File: src/rtl/dma_timing_ctrl_pkg.sv
// Shared types and constants for the DMA transfer sequencer.
// Transfer states, mode/type encodings and a channel one-hot helper.
package dma_timing_ctrl_pkg;

  typedef enum logic [2:0] {
    SI, S0, S1, S2, S3, S4, SC
  } dmaState_t;

  localparam logic [1:0] MODE_DEMAND  = 2'b00;
  localparam logic [1:0] MODE_SINGLE  = 2'b01;
  localparam logic [1:0] MODE_BLOCK   = 2'b10;
  localparam logic [1:0] MODE_CASCADE = 2'b11;

  localparam logic [1:0] TYPE_VERIFY = 2'b00;
  localparam logic [1:0] TYPE_WRITE  = 2'b01;
  localparam logic [1:0] TYPE_READ   = 2'b10;

  function automatic logic [3:0] onehot4(input logic [1:0] ch);
    onehot4 = 4'b0001 << ch;
  endfunction

endpackage

File: src/rtl/dma_strobe_decode.sv
// Combinational map from transfer state and transfer type to bus strobes.
// Read strobe spans S2-S3, write strobe S3 only; verify drives none.
module dma_strobe_decode
  import dma_timing_ctrl_pkg::*;
(
  input  dmaState_t  state,
  input  logic [1:0] act_type,
  output logic       memr_n,
  output logic       memw_n,
  output logic       ior_n,
  output logic       iow_n
);

  logic rd;
  logic wr;
  logic is_write;
  logic is_read;

  assign rd       = (state == S2) || (state == S3);
  assign wr       = (state == S3);
  assign is_write = (act_type == TYPE_WRITE);
  assign is_read  = (act_type == TYPE_READ);

  always_comb begin
    memr_n = 1'b1;
    memw_n = 1'b1;
    ior_n  = 1'b1;
    iow_n  = 1'b1;
    unique case (1'b1)
      is_write: begin
        ior_n  = !rd;
        memw_n = !wr;
      end
      is_read: begin
        memr_n = !rd;
        iow_n  = !wr;
      end
      default: ;
    endcase
  end

endmodule

File: src/rtl/dma_timing_ctrl.sv
// 8237-style transfer sequencer: HRQ/HLDA handshake, S0-S4 word timing,
// strobes, DACK and step/done pulses, all registered from next state.
module dma_timing_ctrl
  import dma_timing_ctrl_pkg::*;
(
  input  logic       CLK,
  input  logic       RESET_N,
  input  logic       reqValid,
  input  logic [1:0] reqCh,
  input  logic       dreqLevel,
  input  logic [1:0] xferMode,
  input  logic [1:0] xferType,
  input  logic       tc,
  input  logic       HLDA,
  input  logic       EOP_N_IN,
  output logic       HRQ,
  output logic       AEN,
  output logic       ADSTB,
  output logic [3:0] DACK,
  output logic       MEMR_N,
  output logic       MEMW_N,
  output logic       IOR_N,
  output logic       IOW_N,
  output logic       EOP_N_OUT,
  output logic       addrStep,
  output logic       countStep,
  output logic       chDone,
  output logic [1:0] chDoneCh
);

  dmaState_t  state;
  dmaState_t  next;
  logic [1:0] act_ch;
  logic [1:0] act_mode;
  logic [1:0] act_type;
  logic       eop_seen;
  logic       eop_seen_d;
  logic       latch;
  logic       term;
  logic       done_d;
  logic       xfer;
  logic       memr_d;
  logic       memw_d;
  logic       ior_d;
  logic       iow_d;

  always_comb begin
    next   = state;
    latch  = 1'b0;
    done_d = 1'b0;
    term   = eop_seen || !EOP_N_IN || tc;
    unique case (state)
      SI: if (reqValid) begin
        next  = S0;
        latch = 1'b1;
      end
      S0: begin
        if (HLDA)
          next = (act_mode == MODE_CASCADE) ? SC : S1;
        else if (!reqValid)
          next = SI;
      end
      S1: next = HLDA ? S2 : SI;
      S2: next = HLDA ? S3 : SI;
      S3: next = HLDA ? S4 : SI;
      S4: begin
        if (!HLDA) begin
          next = SI;
        end else if (term) begin
          next   = SI;
          done_d = 1'b1;
        end else begin
          case (act_mode)
            MODE_BLOCK:  next = S1;
            MODE_DEMAND: next = dreqLevel ? S1 : SI;
            default:     next = SI;
          endcase
        end
      end
      SC: if (!HLDA || !dreqLevel) next = SI;
      default: next = SI;
    endcase
  end

  // EOP seen early in the word is remembered until the S4 decision
  assign eop_seen_d = ((state == S2) || (state == S3)) &&
                      (eop_seen || !EOP_N_IN);
  assign xfer = (next == S1) || (next == S2) ||
                (next == S3) || (next == S4);

  dma_strobe_decode u_strobe (
    .state    (next),
    .act_type (act_type),
    .memr_n   (memr_d),
    .memw_n   (memw_d),
    .ior_n    (ior_d),
    .iow_n    (iow_d)
  );

  always_ff @(posedge CLK) begin
    if (!RESET_N) begin
      state     <= SI;
      act_ch    <= 2'b00;
      act_mode  <= 2'b00;
      act_type  <= 2'b00;
      eop_seen  <= 1'b0;
      HRQ       <= 1'b0;
      AEN       <= 1'b0;
      ADSTB     <= 1'b0;
      DACK      <= 4'b0000;
      MEMR_N    <= 1'b1;
      MEMW_N    <= 1'b1;
      IOR_N     <= 1'b1;
      IOW_N     <= 1'b1;
      EOP_N_OUT <= 1'b1;
      addrStep  <= 1'b0;
      countStep <= 1'b0;
      chDone    <= 1'b0;
      chDoneCh  <= 2'b00;
    end else begin
      state    <= next;
      eop_seen <= eop_seen_d;
      if (latch) begin
        act_ch   <= reqCh;
        act_mode <= xferMode;
        act_type <= xferType;
      end
      HRQ       <= (next != SI);
      AEN       <= xfer;
      ADSTB     <= (next == S1);
      DACK      <= (xfer || next == SC) ? onehot4(act_ch) : 4'b0000;
      MEMR_N    <= memr_d;
      MEMW_N    <= memw_d;
      IOR_N     <= ior_d;
      IOW_N     <= iow_d;
      EOP_N_OUT <= !((next == S4) && tc);
      addrStep  <= (next == S4);
      countStep <= (next == S4);
      chDone    <= done_d;
      if (done_d)
        chDoneCh <= act_ch;
    end
  end

endmodule

File: config.mk
export PLATFORM = ihp-sg13g2
export DESIGN_NAME = dma_timing_ctrl
export DESIGN_NICKNAME = d
export VERILOG_FILES = /design/src/rtl/dma_timing_ctrl_pkg.sv /design/src/rtl/dma_strobe_decode.sv /design/src/rtl/dma_timing_ctrl.sv
export SDC_FILE = /design/constraint.sdc
export NUM_CORES = 1
export LEC_CHECK = 0
export ABC_CLOCK_PERIOD_IN_PS = 2300
export BUFFER_PORTS_ARGS = -buffer_cell sg13g2_buf_2
export CAP_MARGIN = 30
export CORE_MARGIN = 24
export CORE_UTILIZATION = 40
export CTS_CLUSTER_DIAMETER = 40
export DETAILED_ROUTE_END_ITERATION = 6
export GPL_TIMING_DRIVEN = 1
export PLACE_DENSITY = 0.72
export RECOVER_POWER = 25
export SYNTH_ARGS = -nofsm -noshare
export SYNTH_HDL_FRONTEND = slang
export SYNTH_SLANG_ARGS = --single-unit
File: constraint.sdc
create_clock -name CLK -period 2.3 [get_ports CLK]
set_clock_uncertainty 0.1 [all_clocks]
set_input_delay 0 -clock CLK [delete_from_list [all_inputs] [get_ports CLK]]
set_output_delay 0 -clock CLK [all_outputs]
set_load 0.01 [all_outputs]
[Yosys cells after proc, flatten, opt, wreduce, memory -nomap -nowiden]
Cells that the tools add are included.
Word-level totals
  output and inout bits: 17
  register bits: 26
  word-level logic and storage cells: 74
  input bits: 13
Operators by class
  mux-type cells: 18
  reduce and logical (&&, ||, !) cells: 23
  shift operators: 1
  equal/unequal tests: 15
Operators with widths (count)
  $mux W3: 7
  $pmux W3 S7: 1
  $eq A3 B3 Y1 const B: 6
  $eq A3 B2 Y1 const B: 4
  $logic_or A1 B1 Y1: 9
  $mux W2: 4
  $eq A2 B2 Y1 const B: 3
  $logic_not A1 Y1: 6
  $reduce_and A2 Y1: 3
  $mux W1: 5
  $pmux W2 S2: 1
  $shl A1 B2 Y4 const A: 1
  $eq A3 B1 Y1 const B: 1
  $logic_not A3 Y1: 1
  $reduce_bool A3 Y1: 1
  $eq A2 B1 Y1 const B: 1
  $logic_and A1 B1 Y1: 2
  $logic_not A2 Y1: 1

[Logic depth before layout (Yosys ltp)]
Gate-level depths: netlist of the first run.
  depth in word-level cells: 12
  depth in mapped cells: 5
  depth with buffers taken out: 5

[Hierarchy]
A second synthesis of the first run with hierarchy kept.
Second synthesis, totals
  cell total of the unflattened synthesis: 121
  area, all modules: 2184.5 µm²
By module, submodules not included
  dma_timing_ctrl: area an instance 2099.2 µm², instances 1, cells an instance 111, seq. area each 1273.7 µm²
  dma_strobe_decode: area an instance 85.3 µm², instances 1, cells an instance 10, seq. area each 0.0 µm²

[Worst setup path after synthesis of the first run]
No wires, ideal clock.
  kind: reg-to-reg
  start: register state[1]
  end: register chDoneCh[0]
  period minus slack after synthesis: 0.984 ns
  stages on the path, launching flop included: 6
  slack: 1.316 ns
  data arrival time: 0.766 ns
  path buffers: 0
  library setup time: 0.117 ns
  data required time: 2.083 ns
  cell sequence: dfrbpq_1 inv_4 nand4_1 nor2_2 mux2_1 and2_1
On the way
  word-level cells in the longest chain between the ends: 2
Ends and longest elaborated chain
  start: declaration: RTL line dma_timing_ctrl.sv:31  | dmaState_t state;
  start signal: assignment: RTL line dma_timing_ctrl.sv:121  | state <= next;
  $eq A3 B3 Y1: RTL line dma_timing_ctrl.sv:52  | unique case (state)
  $mux W1: RTL line dma_timing_ctrl.sv:52
  end signal: assignment: RTL line dma_timing_ctrl.sv:141  | chDoneCh <= act_ch;
  end: declaration: RTL line dma_timing_ctrl.sv:28  | output logic [1:0] chDoneCh
Every way passes these cells.
A chain may end at the register's enable or synchronous reset.

[Worst setup path after layout of the first run]
  start: register state[1]
  end: register act_mode[1]
On the way
  word-level cells in the longest chain between the ends: 2
Ends and longest elaborated chain
  $logic_not A3 Y1: RTL line dma_timing_ctrl.sv:52
  $mux W1: RTL line dma_timing_ctrl.sv:52
  end signal: assignment: RTL line dma_timing_ctrl.sv:125  | act_mode <= xferMode;
  end: declaration: RTL line dma_timing_ctrl.sv:34  | logic [1:0] act_mode;
Every way passes these cells.

==> results, run 1 <==
- The horizontal extent of the die is 120 um.
- Subtracting the final worst setup slack from the clock period gives about 1.6 ns.
- The clock passes through at most 2 buffers.
- At the pin with the least slew margin, the transition time is 0.349 ns.
- The total die area is 14300 sq um.
- The overall track demand over capacity in global routing is roughly 3.8%.
- The repair_antennas step left the layout with diodes totalling 0.
- In this run the standard cell core region covers 4870 sq um.
- The number of antenna violations at the first check in global routing came to 0.
- The number of port buffers is 29.
- The launching element type of the critical path is a flip-flop.
- The initial utilization of the core area, before any placement, comes to 42.1%.
- Summing all non-filler instances in the final layout gives an area of 2710 sq um.
- The later pin in the worst-skew pair is clocked with a latency of 0.20 ns.
- The number of cells on the worst reg-to-reg path is 5.
- The run finished with clean final reports.
- In this run, distinct cell masters in the synthesized netlist total 24.
- Using the TritonRoute via totals, the vias-per-cell ratio works out to around 5.
- Across all register-to-register paths, the minimum setup slack is 0.74 ns.
- The data required time of the critical path is about 2.3 ns.
- In this run the most critical hold path is launched from reqValid.
- In the routed design, unresolved DRC markers number 0.
- The total of endpoints with negative setup slack in the final report is 0.
- For this block, wires on Metal2 add up to 2090 um.
- The path class of the tightest hold or removal check is in -> reg.
- The worst setup path is of the reg -> reg kind.
- The tightest slew margin relative to the limit is 86.1%.
- From synthesis to final layout, the design area changed by 32.4%.
- The top-level I/O count is 30.
- TritonCTS built the clock tree.
- The peak supply drop is 2.59 mV.
- The final estimated routing congestion in global placement is around 0.52.
- The die span in y is 120 um.
- The analysis attributes to cell leakage a power of approximately 150 nW.
- The top routing layer in use is Metal4.
- STA classifies the critical path endpoint as a flip-flop.
- For this run, the number of Yosys warnings is 1.
- The first global-routing pass estimated roughly 6000 um of wire.
- Entering global routing, the biggest net connects 9 pins.
- Counting flops and latches in the post-synthesis netlist gives 26.
- The startpoint of the worst-slack reg-to-reg timing path is state[1]$_SDFF_PN0_.
- The number of global-route vias before repair is 903.
- The final global-route overflow total is 0.
- The share of layout cells above drive strength 1 is 16.9%.
- Clock-pin slew was measured on the worst setup and hold paths at 0.05 ns.
- Data arrives at the worst endpoint at between 1.5 and 2 ns.
- Buffers added to address setup during post-CTS repair amount to 0.
- The Metal4 routed wirelength is 124 um.
- The placed instances occupy a cell area of 2480 sq um.
- The maximum achievable frequency is 0.641 GHz.
- The final setup TNS is 0 ns.
- The fraction of the yosys area taken by sequential cells is 62.2%.
- The first routing iteration left slightly above 50 violations.
- Dividing the detail-routed wire length by the instance count gives 21.2 um.
- Across the run, the number of max-cap violations was 0.
- The total CTS buffers is 5.
- Counting every instance in the synthesized netlist gives 102.
- Of the available clock period, the critical path in the final layout requires 67.9%.
- In this run the cell area of the synthesized design comes to just over 2000 sq um.
- The slowest stage of the critical path is the dlygate4sd3_1 cell.
- The first detailed-routing pass took 4 iterations.
- Detailed routing inserted a total of 858 vias.
- The end of the worst register-to-register path is act_mode[1]$_SDFFE_PN0P_.
- Of all nets on the critical path, the largest fanout is 7.
- The endpoint of the worst hold-timing path is state[0]$_SDFF_PN0_.
- Setup repair after global routing left no endpoint under its margin.
- The number of hold-slack violations in the final timing report is 0.
- The well tap count is 0.
- Cells fill 55.7% of the core in the end.
- The count of antenna-violating nets left after detailed routing is 0.
- Detailed placement finished with a half-perimeter wire length of 2980 um.
- Counting instances, the worst hold path has a depth of 5.
- In this design, the stage delay of the slowest critical-path cell is approximately 0.35 ns.
- The number of levels the H-tree was split into is 2.
- The critical path goes through nor2_1, nand3b_1, mux2_1, and2_1, dlygate4sd3_1.
- The row count is 18.
- The total routed wirelength is 3650 um.
- The buffer cell driving the clock tree root is buf_4.
- After detailed routing, the Metal3 layer carries 1440 um of wire.
- The total number of clock tree sinks is 26.
- The mean instance size in the synthesized netlist is 20.1 sq um.
- The count of pins over their slew limit is 0.
- The number of max-fanout violations in the final report was 0.
- The net count of the finished layout is ~190.
- The power density over the cells is approximately 320 nW/um^2.
## layer usage
| metal | GRT usage [%] | vias to the layer above |
|---|---|---|
| Metal1 | - | 479 |
| Metal5 | 0 | - |
| Metal4 | 0 | 0 |
| Metal2 | 10.5 | 351 |
| Metal3 | 5.47 | 28 |
## cell type report
cell class / count / area, sq um
fillers: 271 / 2150
flip-flops and latches: 26 / 1270
multi-input cells: 65 / 700
repair buffers: 41 / 423
tie cells: 26 / 189
clock buffers: 5 / 72.6
inverters: 7 / 43.5
clock inverters: 2 / 10.9
## state kept, by name, indices dropped and copies added, names as in the netlist, 2 cells and up
name / flops
DACK: 4
state: 3
act_ch: 2
act_mode: 2
act_type: 2
chDoneCh: 2
## layout by cell type, fill, tap and decap left out, types with 5 or more instances in the layout
cell type / netlist / routed
dfrbpq_1: 26 / 26
tiehi: 1 / 26
buf_2: 1 / 19
buf_1: 2 / 12
and2_1: 10 / 10
dlygate4sd3_1: 0 / 10
mux2_1: 8 / 8
inv_1: 6 / 8
nor2_1: 6 / 6
o21ai_1: 6 / 6
nor3_1: 5 / 5
nand2b_1: 5 / 5
buf_4: 0 / 5
## cell usage after synthesis, drive strengths merged
library cell / n / area share (%)
nand2: 3 / 1.1
o21ai: 6 / 2.7
dfrbpq: 26 / 62
and3: 1 / 0.62
tiehi: 1 / 0.35
and2: 10 / 4.4
inv: 7 / 2.1
nor3: 6 / 3.0
or2: 2 / 0.89
nand2b: 5 / 2.2
nor2: 8 / 3.2
nand3b: 4 / 2.5
nand4: 2 / 1.1
nor2b: 2 / 0.89
a21oi: 3 / 1.3
buf: 3 / 1.2
mux2: 8 / 7.1
nor4: 4 / 2.7
a21o: 1 / 0.62
## kinds of logic after synthesis
family | synth area share [%]
AOI/OAI and AO/OA | 4.61
buffers and inverters | 3.28
DFF | 62.2
muxes | 7.09
other | 0.354
and+or+nand+nor | 22.5
## worst max path at each step
stage               slack [ns]                  endpoint  cells after the start           startpoint
floorplan                 1.32  chDoneCh[0]$_SDFFE_PN0P_                      5  state[1]$_SDFF_PN0_
global placement          1.14    act_ch[1]$_SDFFE_PN0P_                      4  state[1]$_SDFF_PN0_
detailed placement        1.08  act_type[0]$_SDFFE_PN0P_                      4  state[1]$_SDFF_PN0_
CTS                       0.71  act_mode[1]$_SDFFE_PN0P_                      5  state[1]$_SDFF_PN0_
global route              0.62  act_mode[1]$_SDFFE_PN0P_                      5  state[1]$_SDFF_PN0_
finish                    0.74  act_mode[1]$_SDFFE_PN0P_                      5  state[1]$_SDFF_PN0_
## worst max-delay path: cells and delay by family, from the launching register on
| kind | cells | cell delay, ns |
|---|---|---|
| flops | 1 | 0.26 |
| buf+inv | 1 | 0.35 |
| simple gates | 3 | 0.52 |
| mux | 1 | 0.21 |
## stage by stage
stage / instances / setup slack [ns] / hold slack [ns] / total power [mW]
2_1_floorplan: 127 / 1.32 / -0.0357 / 0.661
3_3_place_gp: 155 / 1.14 / 0.0595 / 0.677
3_5_place_dp: 155 / 1.08 / 0.0625 / 0.680
4_1_cts: 172 / 0.712 / 0.0286 / 0.868
5_1_grt: 172 / 0.620 / 0.0384 / 0.891
6_report: 172 / 0.739 / 0.0377 / 0.858
## repair_timing
| item | 4_1_cts | 5_1_grt |
|---|---|---|
| hold endpoints to repair | 11 | 0 |
| gates resized for setup | 0 | 0 |
| hold buffers | 10 | 0 |
## power breakdown
part	total [mW]	internal (mW)	switching, mW
registers	0.621	0.614	0.00735
clock network	0.177	0.0830	0.0938
logic	0.0606	0.0338	0.0268
total	0.858	0.730	0.128
Note: power is estimated with default switching activity, not from simulation.
==> run 2: changes to the inputs <==
Settings changed: ABC_AREA from default to 1, ABC_CLOCK_PERIOD_IN_PS 2300 to 1400, PLACE_DENSITY 0.72 to 0.74.
Clock period 2.3 ns to 1.4 ns, I/O delays scaled along.
==> run 2 against run 1 <==
Against the previous run:
- sequential cell count unchanged
- clock power increased by 62%
- die area increased by 0.59%
- register-to-register slack got worse by 0.40 ns
- synthesized cell count increased by 17%
- critical path type unchanged
- worst hold slack improved by 0.096 ns
- first-iteration DRC count increased by 2.0%
- sequential power increased by 64%
- cell count increased by 11%
==> results, run 2 <==
- The post-route Metal2 wirelength was 2180 um (+4.0%).
- The arrival time at the worst endpoint was 1.04 ns (-0.50 ns).
- The instance count after placement with tap cells included is 173 (+12%).
- The total of endpoints with negative setup slack in the final report came to 0 (unchanged).
- The fraction of the yosys area taken by sequential cells is 61.6% (-0.60 points).
- The transition at the pin with the smallest max-transition slack is 0.177 ns (-0.172 ns).
- The total routed wirelength is 3670 um (+0.44%).
- The placeable core region is 4870 sq um (unchanged).
- Counting instances in the post-synthesis netlist gives the leading cell types as dfrbpq_1 (26), nand2_1 (13), o21ai_1 (13), inv_1 (12), nor2_1 (11).
- The number of nets in the finished design is 204 (+10%).
- The post-DP HPWL is 3080 um (+3.1%).
- The flip-flop count of the largest register, all copies and words added is 4 (unchanged).
- The total via count in the routed design is 927 (+8.0%).
- The layout filler cell count is 284 (+4.8%).
- The row count came to 18 (unchanged).
- In the final layout, the registers with the most flip-flops are DACK (4), state (3).
- The slowest stage of the critical path is the dfrbpq_1 cell.
- The effective utilization at floorplan is 42.5% (+0.41 points).
- The clock network latency to the later pin of the worst-skew pair was 0.19 ns (about the same).
- The number of levels the H-tree was split into is 2 (unchanged).
- The overall power consumption is 1.41 mW (+64%).
- The CTS tree is built.
- The number of non-filler instances in the completed layout came to 191 (+11%).
- The count of antenna-violating nets left after detailed routing came to 0 (unchanged).
- The final antenna diode count is 0 (unchanged).
- The worst-case setup slack after placement was 0.347 ns (-0.736 ns).
- The post-synthesis sequential element count came to 26 (unchanged).
- The final estimated routing congestion in global placement is 0.517 (-1.5%).
- The number of vias per cell is 4.85 (-2.7%).
- The final worst slack is 0.335 ns (-0.404 ns).
- The total buffers and inverters traversed by the critical path is 1 (unchanged).
- The count of pins over their slew limit is 0 (unchanged).
- The clock period minus worst slack was 1.07 ns (-0.496 ns).
- The share of layout cells above drive strength 1 is 17.8% (+0.94 points).
- The part of the cycle the worst path needs was 76.1% (+8.2 points).
- The critical path endpoint category is a flip-flop.
- The placement-stage cell area came to 2500 sq um (+0.80%).
- The top-level I/O count came to 30 (unchanged).
- The count of TritonRoute iterations in the first routing pass came to 4 (unchanged).
- The count of synthesis-stage warnings from yosys came to 1 (unchanged).
- The register name with the most flops is DACK.
- Of all cell types, the one taking the most synthesized area is dfrbpq_1.
- The number of DRC markers in iteration 0 is 52 (+2.0%).
- The maximum single-stage delay on the critical path is 0.25 ns (-0.10 ns).
- The critical path is of the reg -> reg type.
- The number of cells produced by synthesis is 119 (+17%).
- The wire length of the first global-routing pass is 5740 um (-2.0%).
- The setup fix buffers added after clock tree synthesis came to 0 (unchanged).
- The total of max-cap violations is 0 (unchanged).
- The per-cell routed wire length is 19.2 um (-9.6%).
- The number of remaining DRC errors came to 0 (unchanged).
- Compared with the post-synthesis result, the final layout area differs by 32.9%.
- The number of max-fanout violations in the final report is 0 (unchanged).
- The final setup TNS is 0 ns (unchanged).
- The cell depth of the worst min-delay path is 7 (+2).
- The root buffer cell chosen for the clock tree is buf_4.
- The maximum net fanout on the critical path is 8 (+1).
- After synthesis, the cell types taking the most area are dfrbpq_1 (62%), o21ai_1 (5.7%), nand2_1 (4.6%).
- The leakage power is 144 nW (-2.9%).
- The number of port buffers came to 29 (unchanged).
- The pin count of the biggest net entering global routing is 9 (unchanged).
- The data required time of the critical path is 1.38 ns (-0.90 ns).
- The number of distinct library cells after synthesis is 21 (-13%).
- The clock slew seen by the registers of the worst setup and hold paths came to 0.05 ns (about the same).
- The Metal4 routed wirelength is 35 um (-72%).
- The horizontal extent of the die is 120 um (+0.29%).
- The number of buffers between clock root and the deepest sink came to 2 (unchanged).
- The total number of clock tree sinks is 26 (unchanged).
- The tightest slew margin relative to the limit came to 92.9% (+6.8 points).
- The power density over the cells is 513 nW/um^2 (+62%).
- The final global-route overflow total is 0 (unchanged).
- The logic depth of the worst register-to-register path is 5 (unchanged).
- The worst setup path is launched from a flip-flop.
- The well tap count is 0 (unchanged).
- The total die area is 14400 sq um (+0.59%).
- The worst hold path class is in -> reg.
- By instance count, the leading cell after synthesis is dfrbpq_1.
- Setup repair after global routing left no endpoint under its margin.
- The number of global-route vias before repair is 924 (+2.3%).
- The critical path depth is 5 (unchanged).
- The fraction of post-synthesis cell area in the top cell type by area is 61.6% (-0.60 points).
- The critical path goes through nor2_2, nand3_1, buf_1, o21ai_1, a21oi_1.
- The peak supply drop is 2.62 mV (+1.0%).
- The detailed-routed wire length on Metal3 is 1460 um (+1.5%).
- The library cells used most frequently in the layout, excluding fill and tap cells, are dfrbpq_1 (26), tiehi (26), buf_2 (19).
- The overall track demand over capacity in global routing is 3.71% (-0.12 points).
- The area of the mapped netlist is 2070 sq um (+0.97%).
- Among cell families on the critical path, the largest total delay comes from flip-flops.
- The number of hold-slack violations in the final timing report was 0 (unchanged).
- The die span in y is 120 um (+0.29%).
- The mean instance size in the synthesized netlist was 17.4 sq um (-13%).
- The flow ran to the end, and the final reports show no timing, DRC or antenna violations.
- The final design area excluding fillers is 2750 sq um (+1.3%).
- The total CTS buffers was 5 (unchanged).
- The most used flip-flop cell after synthesis is dfrbpq_1.
- The maximum achievable frequency is 0.939 GHz (+47%).
- The number of antenna violations at the first check in global routing is 0 (unchanged).
-- run 2: layer usage --
layer,global-route usage [%],vias to the layer above,part of all wire (%)
Metal5,0,-,0
Metal3,5.17,10,40
Metal1,-,521,-
Metal4,0,0,0.95
Metal2,10.3,396,59
-- run 2: what timing repair did --
item / in CTS / in global routing
setup endpoints to repair: 0 / 0
resized for setup: 0 / 0
hold buffers: 11 / 0
endpoints found under the hold margin: 17 / 0
-- run 2: cell type report --
type	count	area [sq um]	area share, %
clock inverter	2	10.9	0.396
tie	26	189	6.86
inverter	14	94.3	3.43
multi-input combinational	74	655	23.8
timing repair buffer	44	454	16.5
clock buffer	5	72.6	2.64
sequential	26	1270	46.3
-- run 2: cell families after synthesis --
group	Yosys count	share of synthesized area [%]
DFF	26	61.6
buffers and inverters	18	6.40
other	1	0.351
AOI/OAI and AO/OA	24	10.7
and+or+nand+nor	50	21.0
-- run 2: path summary, 6_finish.rpt --
path,slack [ns],to,from
worst max-delay path,0.33,act_type[0]$_SDFFE_PN0P_,state[1]$_SDFF_PN0_
worst min-delay path,0.13,ADSTB$_SDFF_PN0_,dreqLevel
worst max register to register,0.33,act_type[0]$_SDFFE_PN0P_,state[1]$_SDFF_PN0_
worst min register to register,0.19,DACK[1]$_SDFF_PP0_,act_ch[0]$_SDFFE_PN0P_
-- run 2: worst reg2reg max path, stage by stage, from the launching register on --
cell	delay, ns
dfrbpq_1	0.25
nor2_2	0.09
nand3_1	0.15
buf_1	0.17
o21ai_1	0.13
a21oi_1	0.05
-- run 2: per-stage QoR --
| step | hold slack (ns) | util [%] |
|---|---|---|
| 4_1_cts | 0.133 | 56.9 |
| 3_5_place_dp | 0.0582 | 51.5 |
| 3_3_place_gp | 0.0461 | 51.5 |
| 6_report | 0.134 | 56.5 |
| 5_1_grt | 0.163 | 56.5 |
| 2_1_floorplan | -0.0310 | - |
-- run 2: power by group --
| group | internal, mW | switching (mW) |
|---|---|---|
| Combinational | 0.0493 | 0.0531 |
| Sequential | 1.01 | 0.0102 |
| Clock | 0.136 | 0.150 |
| Total | 1.20 | 0.213 |
